**src/rtl/gf2m_409_pkg.sv**
```systemverilog
// gf2m_409_pkg: shared field constants, operand types and reduction FSM states
package gf2m_409_pkg;
  localparam int M = 409;
  localparam int K = 87;
  localparam int W = 2 * M - 1;
  typedef logic [W-1:0] prod_t;
  typedef logic [M-1:0] elem_t;
  typedef enum logic [1:0] {IDLE, FOLD1, FOLD2, OUT} state_t;
endpackage

```
**src/rtl/gf2m_fold_step.sv**
```systemverilog
// gf2m_fold_step: one combinational fold of the high half using x^M = x^K + 1
module gf2m_fold_step #(
  parameter int M = gf2m_409_pkg::M,
  parameter int K = gf2m_409_pkg::K,
  parameter int W = 2 * M - 1
) (
  input  logic [W-1:0] acc,
  output logic [W-1:0] folded
);
  logic [W-M-1:0] h;
  assign h = acc[W-1:M];
  assign folded = {{(W-M){1'b0}}, acc[M-1:0]} ^ {{M{1'b0}}, h} ^ ({{M{1'b0}}, h} << K);
endmodule

```
**src/rtl/gf2m_409_reduce.sv**
```systemverilog
// gf2m_409_reduce: constant-time two-fold reduction of an 817-bit product mod x^409+x^87+1
module gf2m_409_reduce #(
  parameter int M = gf2m_409_pkg::M,
  parameter int K = gf2m_409_pkg::K,
  parameter int W = 2 * M - 1
) (
  input  logic         clk,
  input  logic         rst_n,
  input  logic         in_valid,
  output logic         in_ready,
  input  logic [W-1:0] c_in,
  output logic         out_valid,
  input  logic         out_ready,
  output logic [M-1:0] r_out
);
  import gf2m_409_pkg::*;
  state_t state;
  logic [W-1:0] acc;
  logic [W-1:0] folded;
  logic [M-1:0] r_q;
  gf2m_fold_step #(.M(M), .K(K), .W(W)) u_fold (.acc(acc), .folded(folded));
  assign in_ready = (state == IDLE) | ((state == OUT) & out_ready);
  assign out_valid = state == OUT;
  assign r_out = r_q;
  always_ff @(posedge clk or negedge rst_n) begin
    if (!rst_n) begin
      state <= IDLE;
      acc <= '0;
      r_q <= '0;
    end else begin
      case (state)
        IDLE: if (in_valid) begin
          acc <= c_in;
          state <= FOLD1;
        end
        FOLD1: begin
          acc <= folded;
          state <= FOLD2;
        end
        FOLD2: begin
          // two folds always clear the high half because K < M/2
          assert (folded[W-1:M] == '0);
          r_q <= folded[M-1:0];
          state <= OUT;
        end
        OUT: if (out_ready) begin
          if (in_valid) begin
            acc <= c_in;
            state <= FOLD1;
          end else state <= IDLE;
        end
        default: state <= IDLE;
      endcase
    end
  end
endmodule

```
**config.mk**
```make
export PLATFORM = asap7
export DESIGN_NAME = gf2m_409_reduce
export DESIGN_NICKNAME = d
export VERILOG_FILES = /design/src/rtl/gf2m_409_pkg.sv /design/src/rtl/gf2m_fold_step.sv /design/src/rtl/gf2m_409_reduce.sv
export SDC_FILE = /design/constraint.sdc
export NUM_CORES = 2
export LEC_CHECK = 0
export BUFFER_PORTS_ARGS = -buffer_cell BUFx2_ASAP7_75t_R
export CAP_MARGIN = 20
export CORE_AREA = 3 3 45.8 46
export CORNER = BC
export CTS_BUF_LIST = BUFx4_ASAP7_75t_R
export DETAILED_ROUTE_END_ITERATION = 10
export DIE_AREA = 0 0 48.8 49
export GPL_ROUTABILITY_DRIVEN = 0
export PLACE_DENSITY = 0.84
export SLEW_MARGIN = 20
export SYNTH_ARGS = -nofsm -noshare
export SYNTH_HDL_FRONTEND = slang
export SYNTH_HIERARCHICAL = 1
export SYNTH_MINIMUM_KEEP_SIZE = 0
export SYNTH_SLANG_ARGS = --single-unit
```
**constraint.sdc**
```tcl
# times in ps, capacitances in fF
create_clock -name clk -period 270 [get_ports clk]
set_input_delay 27 -clock clk [delete_from_list [all_inputs] [get_ports clk]]
set_output_delay 27 -clock clk [all_outputs]
set_load 2 [all_outputs]
```
**asap7_excerpts/config.mk**
```make
# From asap7/config.mk (excerpt)
# The design's config.mk overrides what is set with ?=.
export DONT_USE_CELLS          = *x1p*_ASAP7* *xp*_ASAP7*
export DONT_USE_CELLS          += SDF* ICG*
export IO_PLACER_H             ?= M4
export IO_PLACER_V             ?= M5
export PLACE_DENSITY ?= 0.60
export MIN_ROUTING_LAYER       ?= M2
export MIN_CLK_ROUTING_LAYER   ?= M4
export MAX_ROUTING_LAYER       ?= M7
```
**asap7_excerpts/tech.lef**
```lef
# From asap7/lef/asap7_tech_1x_201209.lef (excerpt)
LAYER M1
  TYPE ROUTING ;
  DIRECTION VERTICAL ;
  PITCH 0.036 ;
  WIDTH 0.018 ;
END M1
LAYER M2
  TYPE ROUTING ;
  DIRECTION HORIZONTAL ;
  WIDTH 0.018 ;
  PITCH 0.045 0.036 ;
END M2
LAYER M3
  TYPE ROUTING ;
  DIRECTION VERTICAL ;
  PITCH 0.036 ;
  WIDTH 0.018 ;
END M3
LAYER M4
  TYPE ROUTING ;
  DIRECTION HORIZONTAL ;
  PITCH 0.048 ;
  WIDTH 0.024 ;
END M4
LAYER M5
  TYPE ROUTING ;
  DIRECTION VERTICAL ;
  PITCH 0.048 ;
  WIDTH 0.024 ;
END M5
LAYER M6
  TYPE ROUTING ;
  DIRECTION HORIZONTAL ;
  PITCH 0.064 ;
  WIDTH 0.032 ;
END M6
LAYER M7
  TYPE ROUTING ;
  DIRECTION VERTICAL ;
  PITCH 0.064 ;
  WIDTH 0.032 ;
  TYPE ROUTING ;
  DIRECTION VERTICAL ;
END M7
# From asap7/lef/asap7sc7p5t_28_R_1x_220121a.lef (excerpt)
SITE asap7sc7p5t
  CLASS CORE ;
  SIZE 0.054 BY 0.270 ;
END asap7sc7p5t
```
**asap7_excerpts/setRC.tcl**
```tcl
# From asap7/setRC.tcl (excerpt)
# Resistance in kohm and capacitance in fF, per um of wire. Final timing uses extracted values instead.
set_layer_rc -layer M2 -resistance 4.62311E-02 -capacitance 1.84542E-01
set_layer_rc -layer M3 -resistance 3.63251E-02 -capacitance 1.53955E-01
set_layer_rc -layer M4 -resistance 2.03083E-02 -capacitance 1.89434E-01
set_layer_rc -layer M5 -resistance 1.93005E-02 -capacitance 1.71593E-01
set_layer_rc -layer M6 -resistance 1.18619E-02 -capacitance 1.76146E-01
set_layer_rc -layer M7 -resistance 1.25311E-02 -capacitance 1.47030E-01
set_wire_rc -signal -resistance 3.23151E-02 -capacitance 1.73323E-01
set_wire_rc -clock -resistance 5.13971E-02 -capacitance 1.44549E-01
```
**asap7_excerpts/cells.lib**
```liberty
/* Excerpt of the cell library that the flow read, with its values unchanged. It holds, for a
   selection of cell families, the type with the most total area after synthesis. It also covers
   part of the worst setup path after synthesis. Some of that path's arcs have their delay table,
   with only the index points near the path's slews and loads. Of an arc's conditions, only those
   that set its delay on the path are kept. All files have the units and conditions of the first.
   Everything else is left out. */
/* asap7/lib/NLDM/asap7sc7p5t_AO_RVT_FF_nldm_211120.lib.gz */
library (asap7sc7p5t_AO_RVT_FF_nldm_211120) {
  delay_model : table_lookup;
  capacitive_load_unit (1,ff);
  leakage_power_unit : "1pW";
  time_unit : "1ps";
  voltage_unit : "1V";
  nom_temperature : 0;
  nom_voltage : 0.77;
  operating_conditions (PVT_0P77V_0C) {
    process : 1;
    temperature : 0;
    voltage : 0.77;
  }
  cell (AO21x1_ASAP7_75t_R) {
    area : 0.08748;
    leakage_power () {
      value : 82.0151;
    }
    pin (Y) {
      direction : output;
      function : "(A1 * A2) + (B)";
    }
    pin (A1) {
      direction : input;
      capacitance : 0.620008;
    }
    pin (A2) {
      direction : input;
      capacitance : 0.634173;
    }
    pin (B) {
      direction : input;
      capacitance : 0.634463;
    }
  }
}
/* asap7/lib/NLDM/asap7sc7p5t_INVBUF_RVT_FF_nldm_220122.lib.gz */
library (asap7sc7p5t_INVBUF_RVT_FF_nldm_211120) {
  lu_table_template (delay_template_7x7_x1) {
    variable_1 : input_net_transition;
    variable_2 : total_output_net_capacitance;
  }
  cell (BUFx4f_ASAP7_75t_R) {
    area : 0.11664;
    pin (Y) {
      direction : output;
      function : "A";
      timing () {
        related_pin : "A";
        timing_sense : positive_unate;
        timing_type : combinational;
        cell_rise (delay_template_7x7_x1) {
          index_1 ("10, 20");
          index_2 ("5.76, 11.52");
          values ( \
            "16.171, 20.2855", \
            "18.815, 22.9114" \
          );
        }
      }
    }
    pin (A) {
      direction : input;
      capacitance : 1.08995;
    }
  }
  cell (INVx2_ASAP7_75t_R) {
    area : 0.05832;
    pin (Y) {
      direction : output;
      function : "!A";
      timing () {
        related_pin : "A";
        timing_sense : negative_unate;
        timing_type : combinational;
        cell_rise (delay_template_7x7_x1) {
          index_1 ("10, 20, 40");
          index_2 ("1.44, 2.88, 5.76");
          values ( \
            "6.27745, 8.52927, 12.3304", \
            "8.25895, 11.2629, 15.8389", \
            "10.978, 14.9511, 21.1601" \
          );
        }
      }
    }
    pin (A) {
      direction : input;
      capacitance : 1.32045;
    }
  }
}
/* asap7/lib/NLDM/asap7sc7p5t_OA_RVT_FF_nldm_211120.lib.gz */
library (asap7sc7p5t_OA_RVT_FF_nldm_211120) {
  lu_table_template (delay_template_7x7_x1) {
    variable_1 : input_net_transition;
    variable_2 : total_output_net_capacitance;
  }
  cell (OA21x2_ASAP7_75t_R) {
    area : 0.10206;
    pin (Y) {
      direction : output;
      function : "(A1 * B) + (A2 * B)";
      timing () {
        related_pin : "B";
        timing_sense : positive_unate;
        timing_type : combinational;
        when : "(A1 * !A2)";
        cell_rise (delay_template_7x7_x1) {
          index_1 ("5, 10");
          index_2 ("1.44, 2.88");
          values ( \
            "16.2206, 18.7715", \
            "17.1387, 19.688" \
          );
        }
      }
    }
    pin (A1) {
      direction : input;
      capacitance : 0.618357;
    }
    pin (A2) {
      direction : input;
      capacitance : 0.64849;
    }
    pin (B) {
      direction : input;
      capacitance : 0.636321;
    }
  }
}
/* asap7/lib/NLDM/asap7sc7p5t_SIMPLE_RVT_FF_nldm_211120.lib.gz */
library (asap7sc7p5t_SIMPLE_RVT_FF_nldm_250407) {
  lu_table_template (delay_template_7x7) {
    variable_1 : input_net_transition;
    variable_2 : total_output_net_capacitance;
  }
  cell (OR3x1_ASAP7_75t_R) {
    area : 0.08748;
    pin (Y) {
      direction : output;
      function : "(A) + (B) + (C)";
      timing () {
        related_pin : "C";
        timing_sense : positive_unate;
        timing_type : combinational;
        cell_rise (delay_template_7x7) {
          index_1 ("20, 40");
          index_2 ("0.72, 1.44");
          values ( \
            "14.7393, 16.8763", \
            "17.8005, 19.9272" \
          );
        }
      }
    }
    pin (A) {
      direction : input;
      capacitance : 0.653695;
    }
    pin (B) {
      direction : input;
      capacitance : 0.613187;
    }
    pin (C) {
      direction : input;
      capacitance : 0.646268;
    }
  }
  cell (XNOR2x1_ASAP7_75t_R) {
    area : 0.17496;
    cell_leakage_power : 147.466;
    leakage_power () {
      value : 147.466;
    }
    pin (Y) {
      direction : output;
      function : "(A * B) + (!A * !B)";
    }
    pin (A) {
      direction : input;
      capacitance : 1.68122;
    }
    pin (B) {
      direction : input;
      capacitance : 1.69924;
    }
  }
}
/* asap7/lib/NLDM/asap7sc7p5t_SEQ_RVT_FF_nldm_220123.lib */
library (asap7sc7p5t_SEQ_RVT_FF_nldm_220123) {
  lu_table_template (delay_template_7x7) {
    variable_1 : input_net_transition;
    variable_2 : total_output_net_capacitance;
  }
  cell (DFFASRHQNx1_ASAP7_75t_R) {
    area : 0.37908;
    leakage_power () {
      value : 190.671;
    }
    pin (QN) {
      direction : output;
      function : "IQN";
      timing () {
        related_pin : "CLK";
        timing_sense : non_unate;
        timing_type : rising_edge;
        cell_fall (delay_template_7x7) {
          index_1 ("5, 10");
          index_2 ("1.44, 2.88, 5.76");
          values ( \
            "40.4407, 46.7566, 56.3899", \
            "41.9779, 48.2945, 57.9249" \
          );
        }
      }
    }
    pin (CLK) {
      direction : input;
      capacitance : 0.503152;
    }
    pin (D) {
      direction : input;
      capacitance : 0.623429;
    }
    pin (RESETN) {
      direction : input;
      capacitance : 0.802909;
    }
    pin (SETN) {
      direction : input;
      capacitance : 1.16446;
    }
    ff (IQN,IQNN) {
      clear : "!SETN";
      clocked_on : "CLK";
      next_state : "!D";
      preset : "!RESETN";
    }
  }
}
```
# ---- Cells and area after synthesis, for the excerpt's cell types
# cell count total_area_um2
set synth_cell_usage {}
lappend synth_cell_usage {DFFASRHQNx1 1228 465.510}
lappend synth_cell_usage {XNOR2x1 642 112.324}
lappend synth_cell_usage {AO21x1 1227 107.338}
lappend synth_cell_usage {OA21x2 820 83.689}
lappend synth_cell_usage {OR3x1 817 71.471}
lappend synth_cell_usage {BUFx4f 2 0.233}
lappend synth_cell_usage {INVx2 1 0.058}
lappend synth_cell_usage {{types not in the excerpt (13)} 3592 252.496}
lappend synth_cell_usage {total 8329 1093.121}

# ---- Cell delays on the worst setup path before layout
# Ideal clock, no wire load.
dict set report synth_launch {
  path_type {reg-to-reg}
  launch_clk_at_ps 0.0
}
# cell pins edges input_slew_ps output_load_fF arc_delay_ps t_out_ps
set synth_path_arcs {}
lappend synth_path_arcs {DFFASRHQNx1 {CLK to QN} {rise to fall} 0.0 4.69 51.3 51.3}
lappend synth_path_arcs {INVx2 {A to Y} {fall to rise} 35.4 1.94 11.7 62.9}
lappend synth_path_arcs {BUFx6f {A to Y} {rise to rise} 14.0 7.49 16.3 79.3}
lappend synth_path_arcs {AND3x1 {A to Y} {rise to rise} 11.0 0.69 17.5 96.7}
lappend synth_path_arcs {BUFx3 {A to Y} {rise to rise} 9.0 7.02 18.5 115.3}
lappend synth_path_arcs {BUFx6f {A to Y} {rise to rise} 17.1 7.04 16.9 132.2}
lappend synth_path_arcs {BUFx4f {A to Y} {rise to rise} 10.6 5.77 16.3 148.5}
lappend synth_path_arcs {BUFx2 {A to Y} {rise to rise} 11.8 6.33 22.0 170.6}
lappend synth_path_arcs {OR3x1 {C to Y} {rise to rise} 21.7 0.64 14.7 185.3}
lappend synth_path_arcs {OA21x2 {B to Y} {rise to rise} 6.8 0.62 15.1 200.4}
dict set report synth_capture {
  arrival_time_ps 200.4
  t_required_ps 255.3
  setup_slack_ps 54.9
}

==> reports/qor.yml <==
setup_path:
  critical-path-top-cell-by-count: "BUFx2"
  cp_num_cells: 8
  crit_path_top_delay_cell: "DFFASRHQNx1"
  timing.setup.critical_path_class: "flop to flop"
  r2r.worst_path.cells: 8
  path_max_fanout: 109
  path_cells: "BUFx6f -> BUFx12f -> BUFx24 -> AND3x1 -> AO21x1 -> BUFx2 -> OA21x2 -> BUFx2"
  critical_path.startpoint_type: "flop"
  critical_path.top_delay_family: "buffers and inverters"
  arrival_ps: 422
  worstPathBufferInverterCount: 5
  worst_setup_path_end_kind: "flop"
  crit_required_ps: 372
  stage_delay_of_the_slowest_cell_on_the_critical_path_ps: 49
sta:
  final.period_utilization: 1.187
  layout_min_cycle_time_ps: 320.5
  max_fclk_ghz: 3.120
  final.setup_skew_ps: 13.84
  totalNegativeSetupSlack_ps: -3048
  count_of_final_max_slew_check_failures: 11
  setup_violations: 200
  final-hold-violation-count: 0
  rsz0062_at_grt: "true"
  worst_pin_slew_ps: 322.8
  relSlewSlack: -0.008654
  timing.hold.ws_ps: 2.099
  final_critical_path_setup_slack_ps: -50.51
routing:
  ant_nets: 0
  routedWlPerCell_um: 3.861
  via_count: 132100
  dr.first_iter.drc_count: 5509
  drcViolationCount: 0
  firstDrtPassIters: 6
  routed_wirelength_mm: 59.86
  detail_route.vias_per_cell: 8.520
run_status:
  failed_checks: "max-slew violations, negative setup slack"
  outcome: "complete, but fails checks"
clock_tree:
  max_h_tree_level: 4
  cts.path.max_buffers: 3
  tritoncts: "done"
  total_cts_buffers: 204
  clkLatencyLatePin_ps: 118
  clk_root_buffer_cell: "BUFx4"
  clkSinkCount: 1228
  clk_pin_slew_worst_paths_ps: 16
power:
  leakagePower_nw: 844.2
  ir_worst_vdd_v: 0.01574
  power_density_nw_per_um2: 40810
final_layout:
  final_common_cell: "BUFx2"
  ant_diodes: 0
  area_growth_pct: 44.55
  post_route_cells_drive_above_1_share: 0.4762
  net_count_reported_at_finish: 15810
  postLayoutCellArea_um2: 1580
  final_cell_mix: "BUFx2 (5658), DFFASRHQNx1 (1228), TIEHIx1 (1228)"
  fin_util: 0.8660
synthesis:
  postSynthAreaPerCell_um2: 0.1312
  synth_top_cells_by_area: "DFFASRHQNx1 (43%), XNOR2x1 (10%), AO21x1 (9.8%)"
  syn_area_um2: 1093
  xor_xnor_portion_of_the_synthesized_cell_area: 0.1157
  simple_gate_share_of_the_synthesized_area: 0.1642
  yosysTopAreaCellShare: 0.4259
  synth_top_area_cell: "DFFASRHQNx1"
  synth_comb_area_leader: "compound AO/OA/AOI/OAI gates"
  post_synth_fa_ha_maj_area_fraction: 0
  synth_sequential_area_ratio: 0.4259
  post_synthesis_compound_gate_area_fraction: 0.1748
  synthesis.instances: 8329
  yosysUniqueCellTypes: 20
  yosys_warnings: 33
  synth_seq_cells: 1228
global_routing:
  grt_first_pass_wirelength_mm: 59.01
  track_usage: 0.2016
  grt_overflow: 0
  grt_busiest_layer: "M3"
  vias_in_the_first_global_route: 92310
  gr-usage-m2: 0.3737
  grt_max_degree: 201
  global_route_m4_usage: 0.1297
  m3_track_demand_over_resource: 0.3855
placement:
  placed_area_um2: 1217
  dpl.hpwl_mm: 26.94
  dp_worst_setup_slack_ps: -2.312
  place.port_buffers: 1231
worst_hold_path:
  hold_path_class: "input pin to flop"
  timing.hold.worst_path_depth: 8
floorplan:
  die_height_um: 49
  fp-row-count: 158
  ioPinCount: 1232
  die_w_um: 48.80
  die_area_um2: 2391
  core_area_um2: 1824
  starting_utilization_of_the_core_area: 0.5991
flow_run:
  max_cap_violations: 0
## where the power goes
group	internal [mW]	leakage [nW]	switching, mW
logic	21.2	674	22.9
registers	12.4	147	2.28
clock network	2.58	23.6	3.09
## final timing paths
path                             endpoint  startpoint  slack, ps
max in group asynchronous         acc[36]       rst_n         75
worst max-delay path             acc[137]    state[1]        -51
worst min register to register  r_out[13]   r_out[13]         55
worst max register to register   acc[137]    state[1]        -51
worst min-delay path              acc[62]    c_in[62]          2
min in group asynchronous        acc[155]       rst_n          6
## per-layer routing
layer / up-vias / routed length [um]
M4: 7335 / 13670
M5: 471 / 9400
M6: 84 / 288
M2: 60730 / 10010
M3: 26160 / 26320
M7: - / 167
M1: 37320 / -
## metrics by stage
step                      std cells  power [mW]
after floorplan                9877       43.19
after global placement        10710       47.84
after detailed placement      10710       48.28
after CTS                     13260       57.02
after global routing          15500       64.28
final                         15500       64.48
## flip-flops by register name, summed over array words and instances, names as in the netlist
register,count
r_out,409
state,2
acc,817
## worst register-to-register path, stage by stage (launching register included)
cell and delay, ps:
DFFASRHQNx1 49, BUFx6f 18, BUFx12f 14, BUFx24 37
AND3x1 137, AO21x1 14, BUFx2 15, OA21x2 17
BUFx2 14
## layout make-up
type	count	area [um2]
clock buffer	289	29.50
sequential	1228	465.5
fill	3751	244.4
clock inverter	38	2.537
inverter	1229	53.84
multi-input combinational	4827	497.4
tie	1550	67.80
timing repair buffer	5946	451.9
tap	396	11.55
## Yosys cell counts, drive strengths merged
library cell and n:
AND3 818, XNOR2 642, AND2 1, DFFASRHQN 1228, OA21 820, XOR2 88, AO21 1227, NOR2 411
TIEHI 1, NAND2 3, INV 1229, OR3 817, BUF 1043, TIELO 1
## timing repair
action,in CTS,in global routing
gates cloned,2,10
gates resized for setup,6,52
endpoints found under the hold margin,1792,819
hold buffers,2211,2224
endpoints found under the setup margin,7,558
setup buffers,8,17
pin swaps,0,53
## cell families after synthesis
| kind of cell | after synthesis |
|---|---|
| flip-flops | 1228 |
| XOR/XNOR | 730 |
| buffers and inverters | 2272 |
| AO/OA/AOI/OAI | 2047 |
| other | 2 |
| AND/OR/NAND/NOR | 2050 |
Power figures use the tool's default switching activity.
